--- src/rtl/pipeline_hazard_ctrl_if.sv ---
// Decode-to-hazard-control bundle: decode-stage instruction fields and the
// EX branch outcome flow in; stall, flush, bubble, hold and busy controls
// plus the FSM state code flow out.
// Ports: master = decode side (drives id_*/branch_taken), slave = controller.
interface pipeline_hazard_ctrl_if #(
    parameter int N = 3
);
    logic         id_valid;
    logic [N-1:0] id_src;
    logic [N-1:0] id_dst;
    logic         id_uses_src;
    logic         id_uses_dst;
    logic         id_reg_write;
    logic         id_mem_read;
    logic         id_multi;
    logic         branch_taken;

    logic         pc_stall;
    logic         ifid_stall;
    logic         ifid_flush;
    logic         idex_bubble;
    logic         idex_hold;
    logic         ex_busy;
    logic [1:0]   state_o;

    modport master (
        output id_valid, id_src, id_dst, id_uses_src, id_uses_dst,
               id_reg_write, id_mem_read, id_multi, branch_taken,
        input  pc_stall, ifid_stall, ifid_flush, idex_bubble, idex_hold,
               ex_busy, state_o
    );

    modport slave (
        input  id_valid, id_src, id_dst, id_uses_src, id_uses_dst,
               id_reg_write, id_mem_read, id_multi, branch_taken,
        output pc_stall, ifid_stall, ifid_flush, idex_bubble, idex_hold,
               ex_busy, state_o
    );
endinterface

--- src/rtl/pipeline_hazard_ctrl.sv ---
// Pipeline hazard controller: load-use stall, taken-branch flush, multi-cycle EX freeze.
// Latency: all controls are combinational from state/trackers/current inputs.
// Backpressure: pc_stall/ifid_stall freeze the front end; idex_hold freezes EX for MULCYC-1 cycles.
// Ports: clk, rst (sync, active-high); hz (slave modport) carries decode fields in, controls out.
module pipeline_hazard_ctrl #(
    parameter int N      = 3,
    parameter int MULCYC = 3
) (
    input  logic                  clk,
    input  logic                  rst,
    pipeline_hazard_ctrl_if.slave hz
);
    localparam logic [1:0] S_RUN     = 2'd0;
    localparam logic [1:0] S_LDSTALL = 2'd1;
    localparam logic [1:0] S_MULTI   = 2'd2;

    localparam int            CW       = 4;
    localparam logic [CW-1:0] CNT_LOAD = CW'(MULCYC - 1);

    // Index of each tracker in trk_q.
    localparam int T_EX  = 0;
    localparam int T_MEM = 1;
    localparam int T_WB  = 2;

    typedef struct packed {
        logic         valid;
        logic [N-1:0] dst;
        logic         reg_write;
        logic         mem_read;
    } trk_t;

    logic [1:0]    state_q, state_d;
    logic [CW-1:0] cnt_q, cnt_d;
    trk_t          trk_q [0:2];
    trk_t          dec;

    logic lu;
    logic mul_go;

    logic pc_stall, ifid_stall, ifid_flush, idex_bubble, idex_hold, ex_busy;

    assign dec.valid     = hz.id_valid;
    assign dec.dst       = hz.id_dst;
    assign dec.reg_write = hz.id_reg_write;
    assign dec.mem_read  = hz.id_mem_read;

    // A load sitting in EX whose destination the decode instruction reads.
    assign lu = hz.id_valid && trk_q[T_EX].valid && trk_q[T_EX].mem_read &&
                trk_q[T_EX].reg_write &&
                ((hz.id_uses_src && (hz.id_src == trk_q[T_EX].dst)) ||
                 (hz.id_uses_dst && (hz.id_dst == trk_q[T_EX].dst)));

    assign mul_go = hz.id_valid && hz.id_multi;

    // State register (with the multi-cycle counter).
    always_ff @(posedge clk) begin
        if (rst) begin
            state_q <= S_RUN;
            cnt_q   <= '0;
        end else begin
            state_q <= state_d;
            cnt_q   <= cnt_d;
        end
    end

    // Next-state logic.
    always_comb begin
        state_d = state_q;
        cnt_d   = cnt_q;
        case (state_q)
            S_RUN: begin
                if (hz.branch_taken) begin
                    state_d = S_RUN;
                end else if (lu) begin
                    state_d = S_LDSTALL;
                end else if (mul_go) begin
                    state_d = S_MULTI;
                    cnt_d   = CNT_LOAD;
                end
            end
            S_LDSTALL: begin
                // The stalled instruction now advances; it may itself be a multi op.
                if (mul_go) begin
                    state_d = S_MULTI;
                    cnt_d   = CNT_LOAD;
                end else begin
                    state_d = S_RUN;
                end
            end
            S_MULTI: begin
                cnt_d = cnt_q - CW'(1);
                if (cnt_q <= CW'(1)) begin
                    state_d = S_RUN;
                end
            end
            default: begin
                state_d = S_RUN;
            end
        endcase
    end

    // Output logic. In MULTI, branch_taken and lu are deliberately not looked at.
    always_comb begin
        pc_stall    = 1'b0;
        ifid_stall  = 1'b0;
        ifid_flush  = 1'b0;
        idex_bubble = 1'b0;
        idex_hold   = 1'b0;
        ex_busy     = 1'b0;
        case (state_q)
            S_RUN: begin
                if (hz.branch_taken) begin
                    ifid_flush  = 1'b1;
                    idex_bubble = 1'b1;
                end else if (lu) begin
                    pc_stall    = 1'b1;
                    ifid_stall  = 1'b1;
                    idex_bubble = 1'b1;
                end else if (mul_go) begin
                    // Entry cycle counts toward the MULCYC cycles of occupancy.
                    ex_busy = 1'b1;
                end
            end
            S_MULTI: begin
                pc_stall   = 1'b1;
                ifid_stall = 1'b1;
                idex_hold  = 1'b1;
                ex_busy    = 1'b1;
            end
            default: begin
            end
        endcase
    end

    // Stage trackers. While EX is held, nothing leaves it, so MEM sees a bubble.
    always_ff @(posedge clk) begin
        if (rst) begin
            for (int i = 0; i < 3; i++) begin
                trk_q[i] <= '0;
            end
        end else begin
            trk_q[T_WB]  <= trk_q[T_MEM];
            trk_q[T_MEM] <= idex_hold ? '0 : trk_q[T_EX];
            if (idex_bubble) begin
                trk_q[T_EX] <= '0;
            end else if (!idex_hold) begin
                trk_q[T_EX] <= dec;
            end
        end
    end

    assign hz.pc_stall    = pc_stall;
    assign hz.ifid_stall  = ifid_stall;
    assign hz.ifid_flush  = ifid_flush;
    assign hz.idex_bubble = idex_bubble;
    assign hz.idex_hold   = idex_hold;
    assign hz.ex_busy     = ex_busy;
    assign hz.state_o     = state_q;
endmodule
--- src/flat_wrapper.sv ---
// flat-port wrapper written by rule: the top's interface ports become plain ports
module pipeline_hazard_ctrl_flat 
#(
    parameter int N      = 3,
    parameter int MULCYC = 3
)
  (clk, rst, hz_id_valid, hz_id_src, hz_id_dst, hz_id_uses_src, hz_id_uses_dst, hz_id_reg_write, hz_id_mem_read, hz_id_multi, hz_branch_taken, hz_pc_stall, hz_ifid_stall, hz_ifid_flush, hz_idex_bubble, hz_idex_hold, hz_ex_busy, hz_state_o);
  pipeline_hazard_ctrl_if #(.N(N)) hz_i ();
  input  logic clk;
  input  logic rst;
  input wire logic [$bits(hz_i.id_valid)-1:0] hz_id_valid;
  input wire logic [$bits(hz_i.id_src)-1:0] hz_id_src;
  input wire logic [$bits(hz_i.id_dst)-1:0] hz_id_dst;
  input wire logic [$bits(hz_i.id_uses_src)-1:0] hz_id_uses_src;
  input wire logic [$bits(hz_i.id_uses_dst)-1:0] hz_id_uses_dst;
  input wire logic [$bits(hz_i.id_reg_write)-1:0] hz_id_reg_write;
  input wire logic [$bits(hz_i.id_mem_read)-1:0] hz_id_mem_read;
  input wire logic [$bits(hz_i.id_multi)-1:0] hz_id_multi;
  input wire logic [$bits(hz_i.branch_taken)-1:0] hz_branch_taken;
  output wire logic [$bits(hz_i.pc_stall)-1:0] hz_pc_stall;
  output wire logic [$bits(hz_i.ifid_stall)-1:0] hz_ifid_stall;
  output wire logic [$bits(hz_i.ifid_flush)-1:0] hz_ifid_flush;
  output wire logic [$bits(hz_i.idex_bubble)-1:0] hz_idex_bubble;
  output wire logic [$bits(hz_i.idex_hold)-1:0] hz_idex_hold;
  output wire logic [$bits(hz_i.ex_busy)-1:0] hz_ex_busy;
  output wire logic [$bits(hz_i.state_o)-1:0] hz_state_o;
  assign hz_i.id_valid = hz_id_valid;
  assign hz_i.id_src = hz_id_src;
  assign hz_i.id_dst = hz_id_dst;
  assign hz_i.id_uses_src = hz_id_uses_src;
  assign hz_i.id_uses_dst = hz_id_uses_dst;
  assign hz_i.id_reg_write = hz_id_reg_write;
  assign hz_i.id_mem_read = hz_id_mem_read;
  assign hz_i.id_multi = hz_id_multi;
  assign hz_i.branch_taken = hz_branch_taken;
  assign hz_pc_stall = hz_i.pc_stall;
  assign hz_ifid_stall = hz_i.ifid_stall;
  assign hz_ifid_flush = hz_i.ifid_flush;
  assign hz_idex_bubble = hz_i.idex_bubble;
  assign hz_idex_hold = hz_i.idex_hold;
  assign hz_ex_busy = hz_i.ex_busy;
  assign hz_state_o = hz_i.state_o;
  pipeline_hazard_ctrl #(.N(N), .MULCYC(MULCYC)) u_core (.clk(clk), .rst(rst), .hz(hz_i));
endmodule
--- config.mk ---
export PLATFORM = asap7
export DESIGN_NAME = pipeline_hazard_ctrl_flat
export DESIGN_NICKNAME = d
export VERILOG_FILES = /design/src/rtl/pipeline_hazard_ctrl_if.sv /design/src/rtl/pipeline_hazard_ctrl.sv /design/src/flat_wrapper.sv
export SDC_FILE = /design/constraint.sdc
export NUM_CORES = 1
export LEC_CHECK = 0
export BUFFER_PORTS_ARGS = -buffer_cell BUFx2_ASAP7_75t_R
export CORE_UTILIZATION = 51
export CORNER = WC
export DETAILED_ROUTE_END_ITERATION = 16
export GPL_TIMING_DRIVEN = 0
export PLACE_DENSITY = 0.88
export SLEW_MARGIN = 0
export SYNTH_ARGS = -nofsm -noshare
export SYNTH_HDL_FRONTEND = slang
export SYNTH_SLANG_ARGS = --single-unit
--- constraint.sdc ---
# times in ps, capacitances in fF
create_clock -name clk -period 536 [get_ports clk]
set_input_delay 107.2 -clock clk [delete_from_list [all_inputs] [get_ports clk]]
set_output_delay 107.2 -clock clk [all_outputs]
set_load 5 [all_outputs]
==> results.rst, run 1 <==
.. list-table::
   :header-rows: 1

   * - Metric
     - Value
   * - Number of buffers added by the clock tree synthesis step
     - 3
   * - GRT busiest layer
     - M2
   * - Type of origin of the critical path
     - flip-flop
   * - Commonest cells after routing, fill and taps aside
     - 37 x BUFx2, 12 x DFFHQNx1, 8 x NOR2x1
   * - Relative max-transition margin
     - 73.2%
   * - M3 global-route usage
     - about an eighth
   * - Max Clock Skew
     - 4.32 ps
   * - Slowest stage delay, CP
     - slightly below 100 ps
   * - Pin count of the biggest net entering global routing
     - 11
   * - Standard cell core area
     - 19.4 sq um
   * - TritonCTS clock tree
     - done
   * - Proportion of netlist area held by the largest area contributor
     - between 30% and 40%
   * - CTS Hold Buffers Added
     - 0
   * - Chip Width
     - 6.55 um
   * - Sequential cell area fraction in the yosys report
     - 33.1%
   * - Launching element of the worst setup path
     - u_core.trk_q[0][2]$_SDFFCE_PN0P_
   * - Clk pin slew, worst setup/hold paths
     - 36 ps
   * - ANT cells
     - 0
   * - Critical register-to-register path startpoint
     - u_core.trk_q[0][2]$_SDFFCE_PN0P_
   * - Row cnt
     - 16
   * - M2 Track Usage GR
     - 12.9%
   * - Worst path cell trace
     - XOR2x2 > AND4x1 > OA21x2 > OR5x1 > NAND2x1 > BUFx3
   * - Violation count after the first detailed-route iteration
     - 9
   * - Final worst path period need
     - 527 ps
   * - Mapped Nets
     - between 90 and 100
   * - Final worst-path cycle share
     - 98.4%
   * - Avg Vias per Cell
     - 5.97
   * - Peak supply drop
     - approximately 1.3 mV
   * - Total standard cell area after synthesis
     - 10.6 sq um
   * - Post-Syn Area per Cell
     - between 0.1 and 0.15 sq um
   * - Detailed Route WL
     - 201 um
   * - M4 Resource Use GR
     - 2.20%
   * - Biggest area contributors in the synthesized netlist
     - DFFHQNx1 33%, XOR2x2 11%, AO32x1 7.7%
   * - HP Class
     - in -> reg
   * - Data arrival time of the critical path
     - 420 ps
   * - Final nets
     - 127
   * - Total Power
     - 48.9 uW
   * - Boundary Pins
     - 23
   * - Synth warnings
     - 1
   * - Leakage
     - 0.173 uW
   * - Design Area, Final
     - 13.7 sq um
   * - Drt first pass iters
     - 2
   * - Capturing element type of the critical path
     - output port
   * - HPWL after detailed placement
     - approximately 160 um
   * - Source-to-sink clock delay at the later pin of the worst-skew pair
     - 61 ps
   * - Final Max Tran Viols
     - 0
   * - Outcome
     - completed
   * - Min-Delay Startpoint
     - rst
   * - Buffers on Ports
     - 21
   * - Global route total overflow
     - 0
   * - Clk buf depth
     - 2
   * - Post-layout worst setup margin
     - about 8.8 ps
   * - Kind of critical path
     - reg -> out
   * - Req. time, crit path
     - 429 ps
   * - Die boundary height
     - approximately 6.5 um
   * - Cell area after placement
     - 13.0 sq um
   * - F_max
     - between 1500 and 2000 MHz
   * - Proportion of layout cells with a drive suffix above 1
     - 55.0%
   * - CP max stage cell
     - DFFHQNx1
   * - Hold Fails Final Rpt
     - 0
   * - Final hold slack
     - 82.9 ps
   * - Critical path fanouts, max
     - 6
   * - # H-tree levels
     - 1
   * - Remaining antenna violation count after routing
     - 0
   * - Actual transition at the worst max-transition pin
     - about 86 ps
   * - Number of endpoints failing setup at the final stage
     - 0
   * - Wire length of the first global-routing pass
     - around 340 um
   * - Power density relative to cell area
     - 3570 nW/um^2
   * - Floorplan die area
     - 42.9 sq um
   * - Global-route total usage across every layer
     - around 6.4%
   * - #FFs+latches synth
     - 12
   * - Avg WL per Cell
     - approximately 1.4 um
   * - GP Congestion
     - 0.473
   * - P&R area growth vs syn
     - 30.0%
   * - DR DRC count
     - 0
   * - Via count of the first global-routing pass
     - 850
   * - Setup slack after placement
     - 26.6 ps
   * - Cell type with the highest aggregate area in the netlist
     - DFFHQNx1
   * - Setup repair after global routing missed its margin
     - yes
   * - Clock root buffer master
     - BUFx2
   * - Leading cell type in the layout, fill and taps excluded
     - BUFx2
   * - Routed vias
     - 853
   * - Initial Util
     - 54.5%
   * - Clock sink count
     - 12
   * - Count of different cell masters after synthesis
     - 23
   * - Total of max-cap violations
     - 0
   * - Cells after Synth
     - 82
## layer usage
| metal | vias up | routed length [um] |
|---|---|---|
| M1 | 338 | - |
| M2 | 446 | 70 |
| M3 | 53 | 97 |
| M4 | 16 | 19 |
| M5 | 0 | 14 |
| M6 | 0 | 0 |
| M7 | - | 0 |
## final timing paths
kind,cells past startpoint,slack [ps],end
setup / recovery,6,9,hz_ex_busy
hold / removal,2,83,u_core.hz.state_o[1]$_SDFFE_PP0P_
setup reg to reg,6,142,u_core.cnt_q[0]$_SDFFE_PP0P_
hold reg to reg,1,120,u_core.cnt_q[1]$_SDFFE_PP0P_
## cell usage after synthesis
cell	n
BUFx3	1
AND4x1	2
BUFx2	10
AO221x2	1
OR5x1	1
AOI21x1	3
XNOR2x2	1
NOR2x1	8
BUFx6f	1
AOI221x1	1
OR2x2	1
INVx1	5
XOR2x2	7
OA21x2	2
AND2x2	3
OA22x2	1
OA211x2	2
AND3x1	5
DFFHQNx1	12
NAND2x1	4
AO32x1	7
INVx2	1
AO21x1	3
## cell type report
cell class                      instances  area, sq um
Multi-Input combinational cell         52         5.88
Fill cell                             115         5.64
Sequential cell                        12         3.50
Timing Repair Buffer                   25         1.84
Buffer                                 12        0.962
Tap cell                               32        0.933
Clock buffer                            4        0.335
Inverter                                6        0.277
## cell families (layout without fill, tap and decap cells)
family          after synthesis  after routing  synth area share [%]
simple gates                 24             24                  20.4
compound gates               20             20                  22.5
buf+inv                      18             47                  11.7
flops                        12             12                  33.1
xor+xnor                      8              8                  12.2
## stage by stage
step,setup TNS (ps),util [%],instances
after floorplan,0,-,82
after global placement,0,67.2,135
after detailed placement,0,67.2,135
after global routing,-4.29,70.9,143
after CTS,0,70.6,143
final,0,70.9,143
## state kept, by name, summed over array words and instances (netlist names)
register and cells:
u_core.hz.state_o 2, u_core.cnt_q 4, u_core.trk_q 6
## critical path: cells and delay by family (launching register included)
kind            cells  cell delay (ps)
xor+xnor            1               51
simple gates        3              124
flops               1               99
compound gates      1               46
buf+inv             1               38
## power by group
part / internal [uW] / total (uW) / switching (uW)
Sequential: 21.9 / 22.9 / 0.970
Combinational: 6.54 / 11.8 / 5.12
Clock: 7.11 / 14.2 / 7.10
## repair_timing
item	4_1_cts	5_1_grt
pin swaps	1	2
setup buffers	4	0
setup endpoints to repair	2	2
gates resized for setup	1	1
Note: power is estimated with default switching activity, not from simulation.
==> inputs of run 2 (changes only) <==
--- a/config.mk
+++ b/config.mk
@@ -6,12 +6,13 @@
 export NUM_CORES = 1
 export LEC_CHECK = 0
 export BUFFER_PORTS_ARGS = -buffer_cell BUFx2_ASAP7_75t_R
-export CORE_UTILIZATION = 51
+export CORE_UTILIZATION = 30
 export CORNER = WC
 export DETAILED_ROUTE_END_ITERATION = 16
 export GPL_TIMING_DRIVEN = 0
-export PLACE_DENSITY = 0.88
+export PLACE_DENSITY = 0.61
 export SLEW_MARGIN = 0
 export SYNTH_ARGS = -nofsm -noshare
 export SYNTH_HDL_FRONTEND = slang
 export SYNTH_SLANG_ARGS = --single-unit
+export TNS_END_PERCENT = 5
==> constraint.sdc (replaced) <==
# times in ps, capacitances in fF
create_clock -name clk -period 630 [get_ports clk]
set_input_delay 126 -clock clk [delete_from_list [all_inputs] [get_ports clk]]
set_output_delay 126 -clock clk [all_outputs]
set_load 5 [all_outputs]
==> results.rst, run 2 (same netlist as run 1, synthesis figures left out) <==
.. list-table::
   :header-rows: 1

   * - Metric
     - Value
   * - Outcome
     - completed
   * - # H-tree levels
     - 1 (unchanged)
   * - CTS Hold Buffers Added
     - 0 (unchanged)
   * - Post-cts gate resize count
     - 0 (-1)
   * - Drt first pass iters
     - 2 (unchanged)
   * - Min-Delay Startpoint
     - rst
   * - Total Power
     - 41.4 uW (-15%)
   * - Standard cell core area
     - 33.4 sq um (+72%)
   * - Number of cells in the design after placement
     - 145 (+7.4%)
   * - Avg Vias per Cell
     - 5.32 (-11%)
   * - Commonest cells after routing, fill and taps aside
     - 34 x BUFx2, 12 x DFFHQNx1, 8 x NOR2x1
   * - Initial Util
     - 31.6% (-23 points)
   * - Actual transition at the worst max-transition pin
     - 93.6 ps (+7.86 ps)
   * - Proportion of total power due to net switching
     - 27.0% (+0.073 points)
   * - Largest register FFs
     - 6 (unchanged)
   * - Sequential share of power
     - 47.2% (+0.3 points)
   * - Die boundary height
     - 7.93 um (+21%)
   * - Slack of the worst reg-to-reg path
     - 230 ps (+88 ps)
   * - Routed M3 length
     - 91 um (-6.2%)
   * - Remaining antenna violation count after routing
     - 0 (unchanged)
   * - Final TNS setup
     - 0 ps (unchanged)
   * - Pin count of the biggest net entering global routing
     - 11 (unchanged)
   * - Total internal power
     - 30.1 uW (-16%)
   * - M2 Routed Length
     - 69 um (-1.4%)
   * - Wire length of the first global-routing pass
     - 310 um (-8.8%)
   * - P&R area growth vs syn
     - 29.3%
   * - Number of endpoints failing setup at the final stage
     - 0 (unchanged)
   * - Layout filler cell count
     - 186 (+62%)
   * - HPWL after detailed placement
     - 154 um (-1.5%)
   * - Number of buffers added by the clock tree synthesis step
     - 3 (unchanged)
   * - Final worst path period need
     - 571 ps
   * - Critical register-to-register path startpoint
     - u_core.trk_q[0][4]$_SDFFCE_PN0P_
   * - Area used by multi-input combinational logic
     - 5.82 sq um (-0.99%)
   * - Floorplan die area
     - 62.9 sq um (+47%)
   * - Req. time, crit path
     - 504 ps (+75 ps)
   * - Length of routed M4 wiring
     - 19 um (unchanged)
   * - Detailed Route WL
     - 195 um (-3.0%)
   * - Clk pin slew, worst setup/hold paths
     - 37 ps (about the same)
   * - Boundary Pins
     - 23 (unchanged)
   * - Max Clock Skew
     - 4.50 ps (+0.188 ps)
   * - TritonCTS clock tree
     - done
   * - Total of max-cap violations
     - 0 (unchanged)
   * - HP Class
     - in -> reg
   * - Routed vias
     - 793 (-7.0%)
   * - Share of power burned in combinational logic
     - 23.3% (-0.8 points)
   * - Sequential Area
     - 3.50 sq um (unchanged)
   * - Switching power
     - 11.2 uW (-15%)
   * - Relative max-transition margin
     - 70.7% (-2.5 points)
   * - Peak supply drop
     - 1.24 mV (-1.3%)
   * - Via count of the first global-routing pass
     - 781 (-8.1%)
   * - Buffer count from post-CTS setup fixing
     - 0 (-4)
   * - Global route total overflow
     - 0 (unchanged)
   * - Row cnt
     - 21 (+5)
   * - Proportion of layout cells with a drive suffix above 1
     - 52.3% (-2.6 points)
   * - Clock sink count
     - 12 (unchanged)
   * - Setup repair after global routing missed its margin
     - no
   * - Source-to-sink clock delay at the later pin of the worst-skew pair
     - 61 ps (about the same)
   * - Clock share of power
     - 29.5% (+0.5 points)
   * - Leakage
     - 0.167 uW (-3.9%)
   * - Leading cell type in the layout, fill and taps excluded
     - BUFx2
   * - Final nets
     - 123 (-3.1%)
   * - Clk buf depth
     - 2 (unchanged)
   * - Kind of critical path
     - reg -> out
   * - Final worst-path cycle share
     - 90.6%
   * - GP Congestion
     - 0.458 (-3.3%)
   * - Type of origin of the critical path
     - flip-flop
   * - Data arrival time of the critical path
     - 445 ps (+25 ps)
   * - Buffers on Ports
     - 21 (unchanged)
   * - Hold Path Stages
     - 2 (unchanged)
   * - Violation count after the first detailed-route iteration
     - 14 (+5)
   * - Hold Fails Final Rpt
     - 0 (unchanged)
   * - Power density relative to cell area
     - 3030 nW/um^2 (-15%)
   * - Capturing element type of the critical path
     - output port
   * - Clock root buffer master
     - BUFx2
   * - Non-filler instance count after layout
     - 149 (+4.2%)
   * - Avg WL per Cell
     - 1.31 um (-6.9%)
   * - Critical path fanouts, max
     - 6 (unchanged)
   * - F_max
     - between 1500 and 2000 MHz
   * - Global-route total usage across every layer
     - 3.99% (-2.4 points)
   * - ANT cells
     - 0 (unchanged)
   * - Biggest register
     - u_core.trk_q
   * - Endpoint of the lowest-slack register-to-register path
     - u_core.cnt_q[0]$_SDFFE_PP0P_
   * - Depth of the most critical reg-to-reg path
     - 6 (unchanged)
   * - Capture endpoint of the worst hold path
     - u_core.hz.state_o[1]$_SDFFE_PP0P_
   * - DR DRC count
     - 0 (unchanged)
   * - Chip Width
     - 7.93 um (+21%)
   * - Final Max Tran Viols
     - 0 (unchanged)
-- run 2: cell count changes in the layout (fill, tap and decap cells not counted) --
cell | before | now
BUFx3 | 2 | 1
NAND2x2 | 1 | 0
NAND2x1 | 3 | 4
BUFx2 | 37 | 34
-- run 2: power by group through the flow --
| stage | logic, uW | clock network [uW] | registers [uW] |
|---|---|---|---|
| after detailed placement | 9.65 | 0 | 20.2 |
| final | 9.65 | 12.2 | 19.5 |
| after global routing | 10.1 | 13.3 | 19.6 |
| after CTS | 9.70 | 12.3 | 19.5 |
| after floorplan | 7.25 | 0 | 20.2 |
| after global placement | 9.65 | 0 | 20.2 |
-- run 2: through the flow --
stage,cell area (sq um),setup WS [ps],utilization (%),hold slack [ps]
final,13.6,58.9,40.9,102
after global routing,13.6,43.1,40.9,101
after CTS,13.6,56.3,40.9,102
after detailed placement,13.3,81.3,39.9,118
after global placement,13.3,80.4,39.9,117
after floorplan,10.6,127,-,111
-- run 2: final cells by class --
class                   instances  share of cell area (%)
plain buffers                  12                    7.05
repair buffers                 21                    11.2
clock buffers                   4                    2.46
flip-flops and latches         12                    25.6
multi-input cells              52                    42.6
inverters                       6                    2.03
well taps                      42                    8.97
-- run 2: worst max-delay path by stage --
stage | startpoint | to | depth (start not counted)
floorplan | hz_id_src[1] | hz_pc_stall | 5
global route | u_core.trk_q[0][2]$_SDFFCE_PN0P_ | hz_ex_busy | 6
CTS | u_core.trk_q[0][2]$_SDFFCE_PN0P_ | hz_ex_busy | 6
global placement | hz_id_dst[2] | hz_ex_busy | 7
detailed placement | hz_id_dst[2] | hz_ex_busy | 7
finish | u_core.trk_q[0][2]$_SDFFCE_PN0P_ | hz_ex_busy | 6
-- run 2: worst max-delay path, cell delays in order (launching register included) --
cell and delay (ps):
DFFHQNx1 102, XOR2x2 52, AND4x1 26, OA21x2 47, OR5x1 87, NAND2x1 22, BUFx2 46
-- run 2: metal layers --
layer	vias up	GRT usage [%]	part of all wire, %
M6	0	0	0
M7	-	0	0
M4	18	1.38	9.7
M3	46	7.51	47
M1	330	-	-
M5	0	2.64	7.7
M2	399	8.13	35
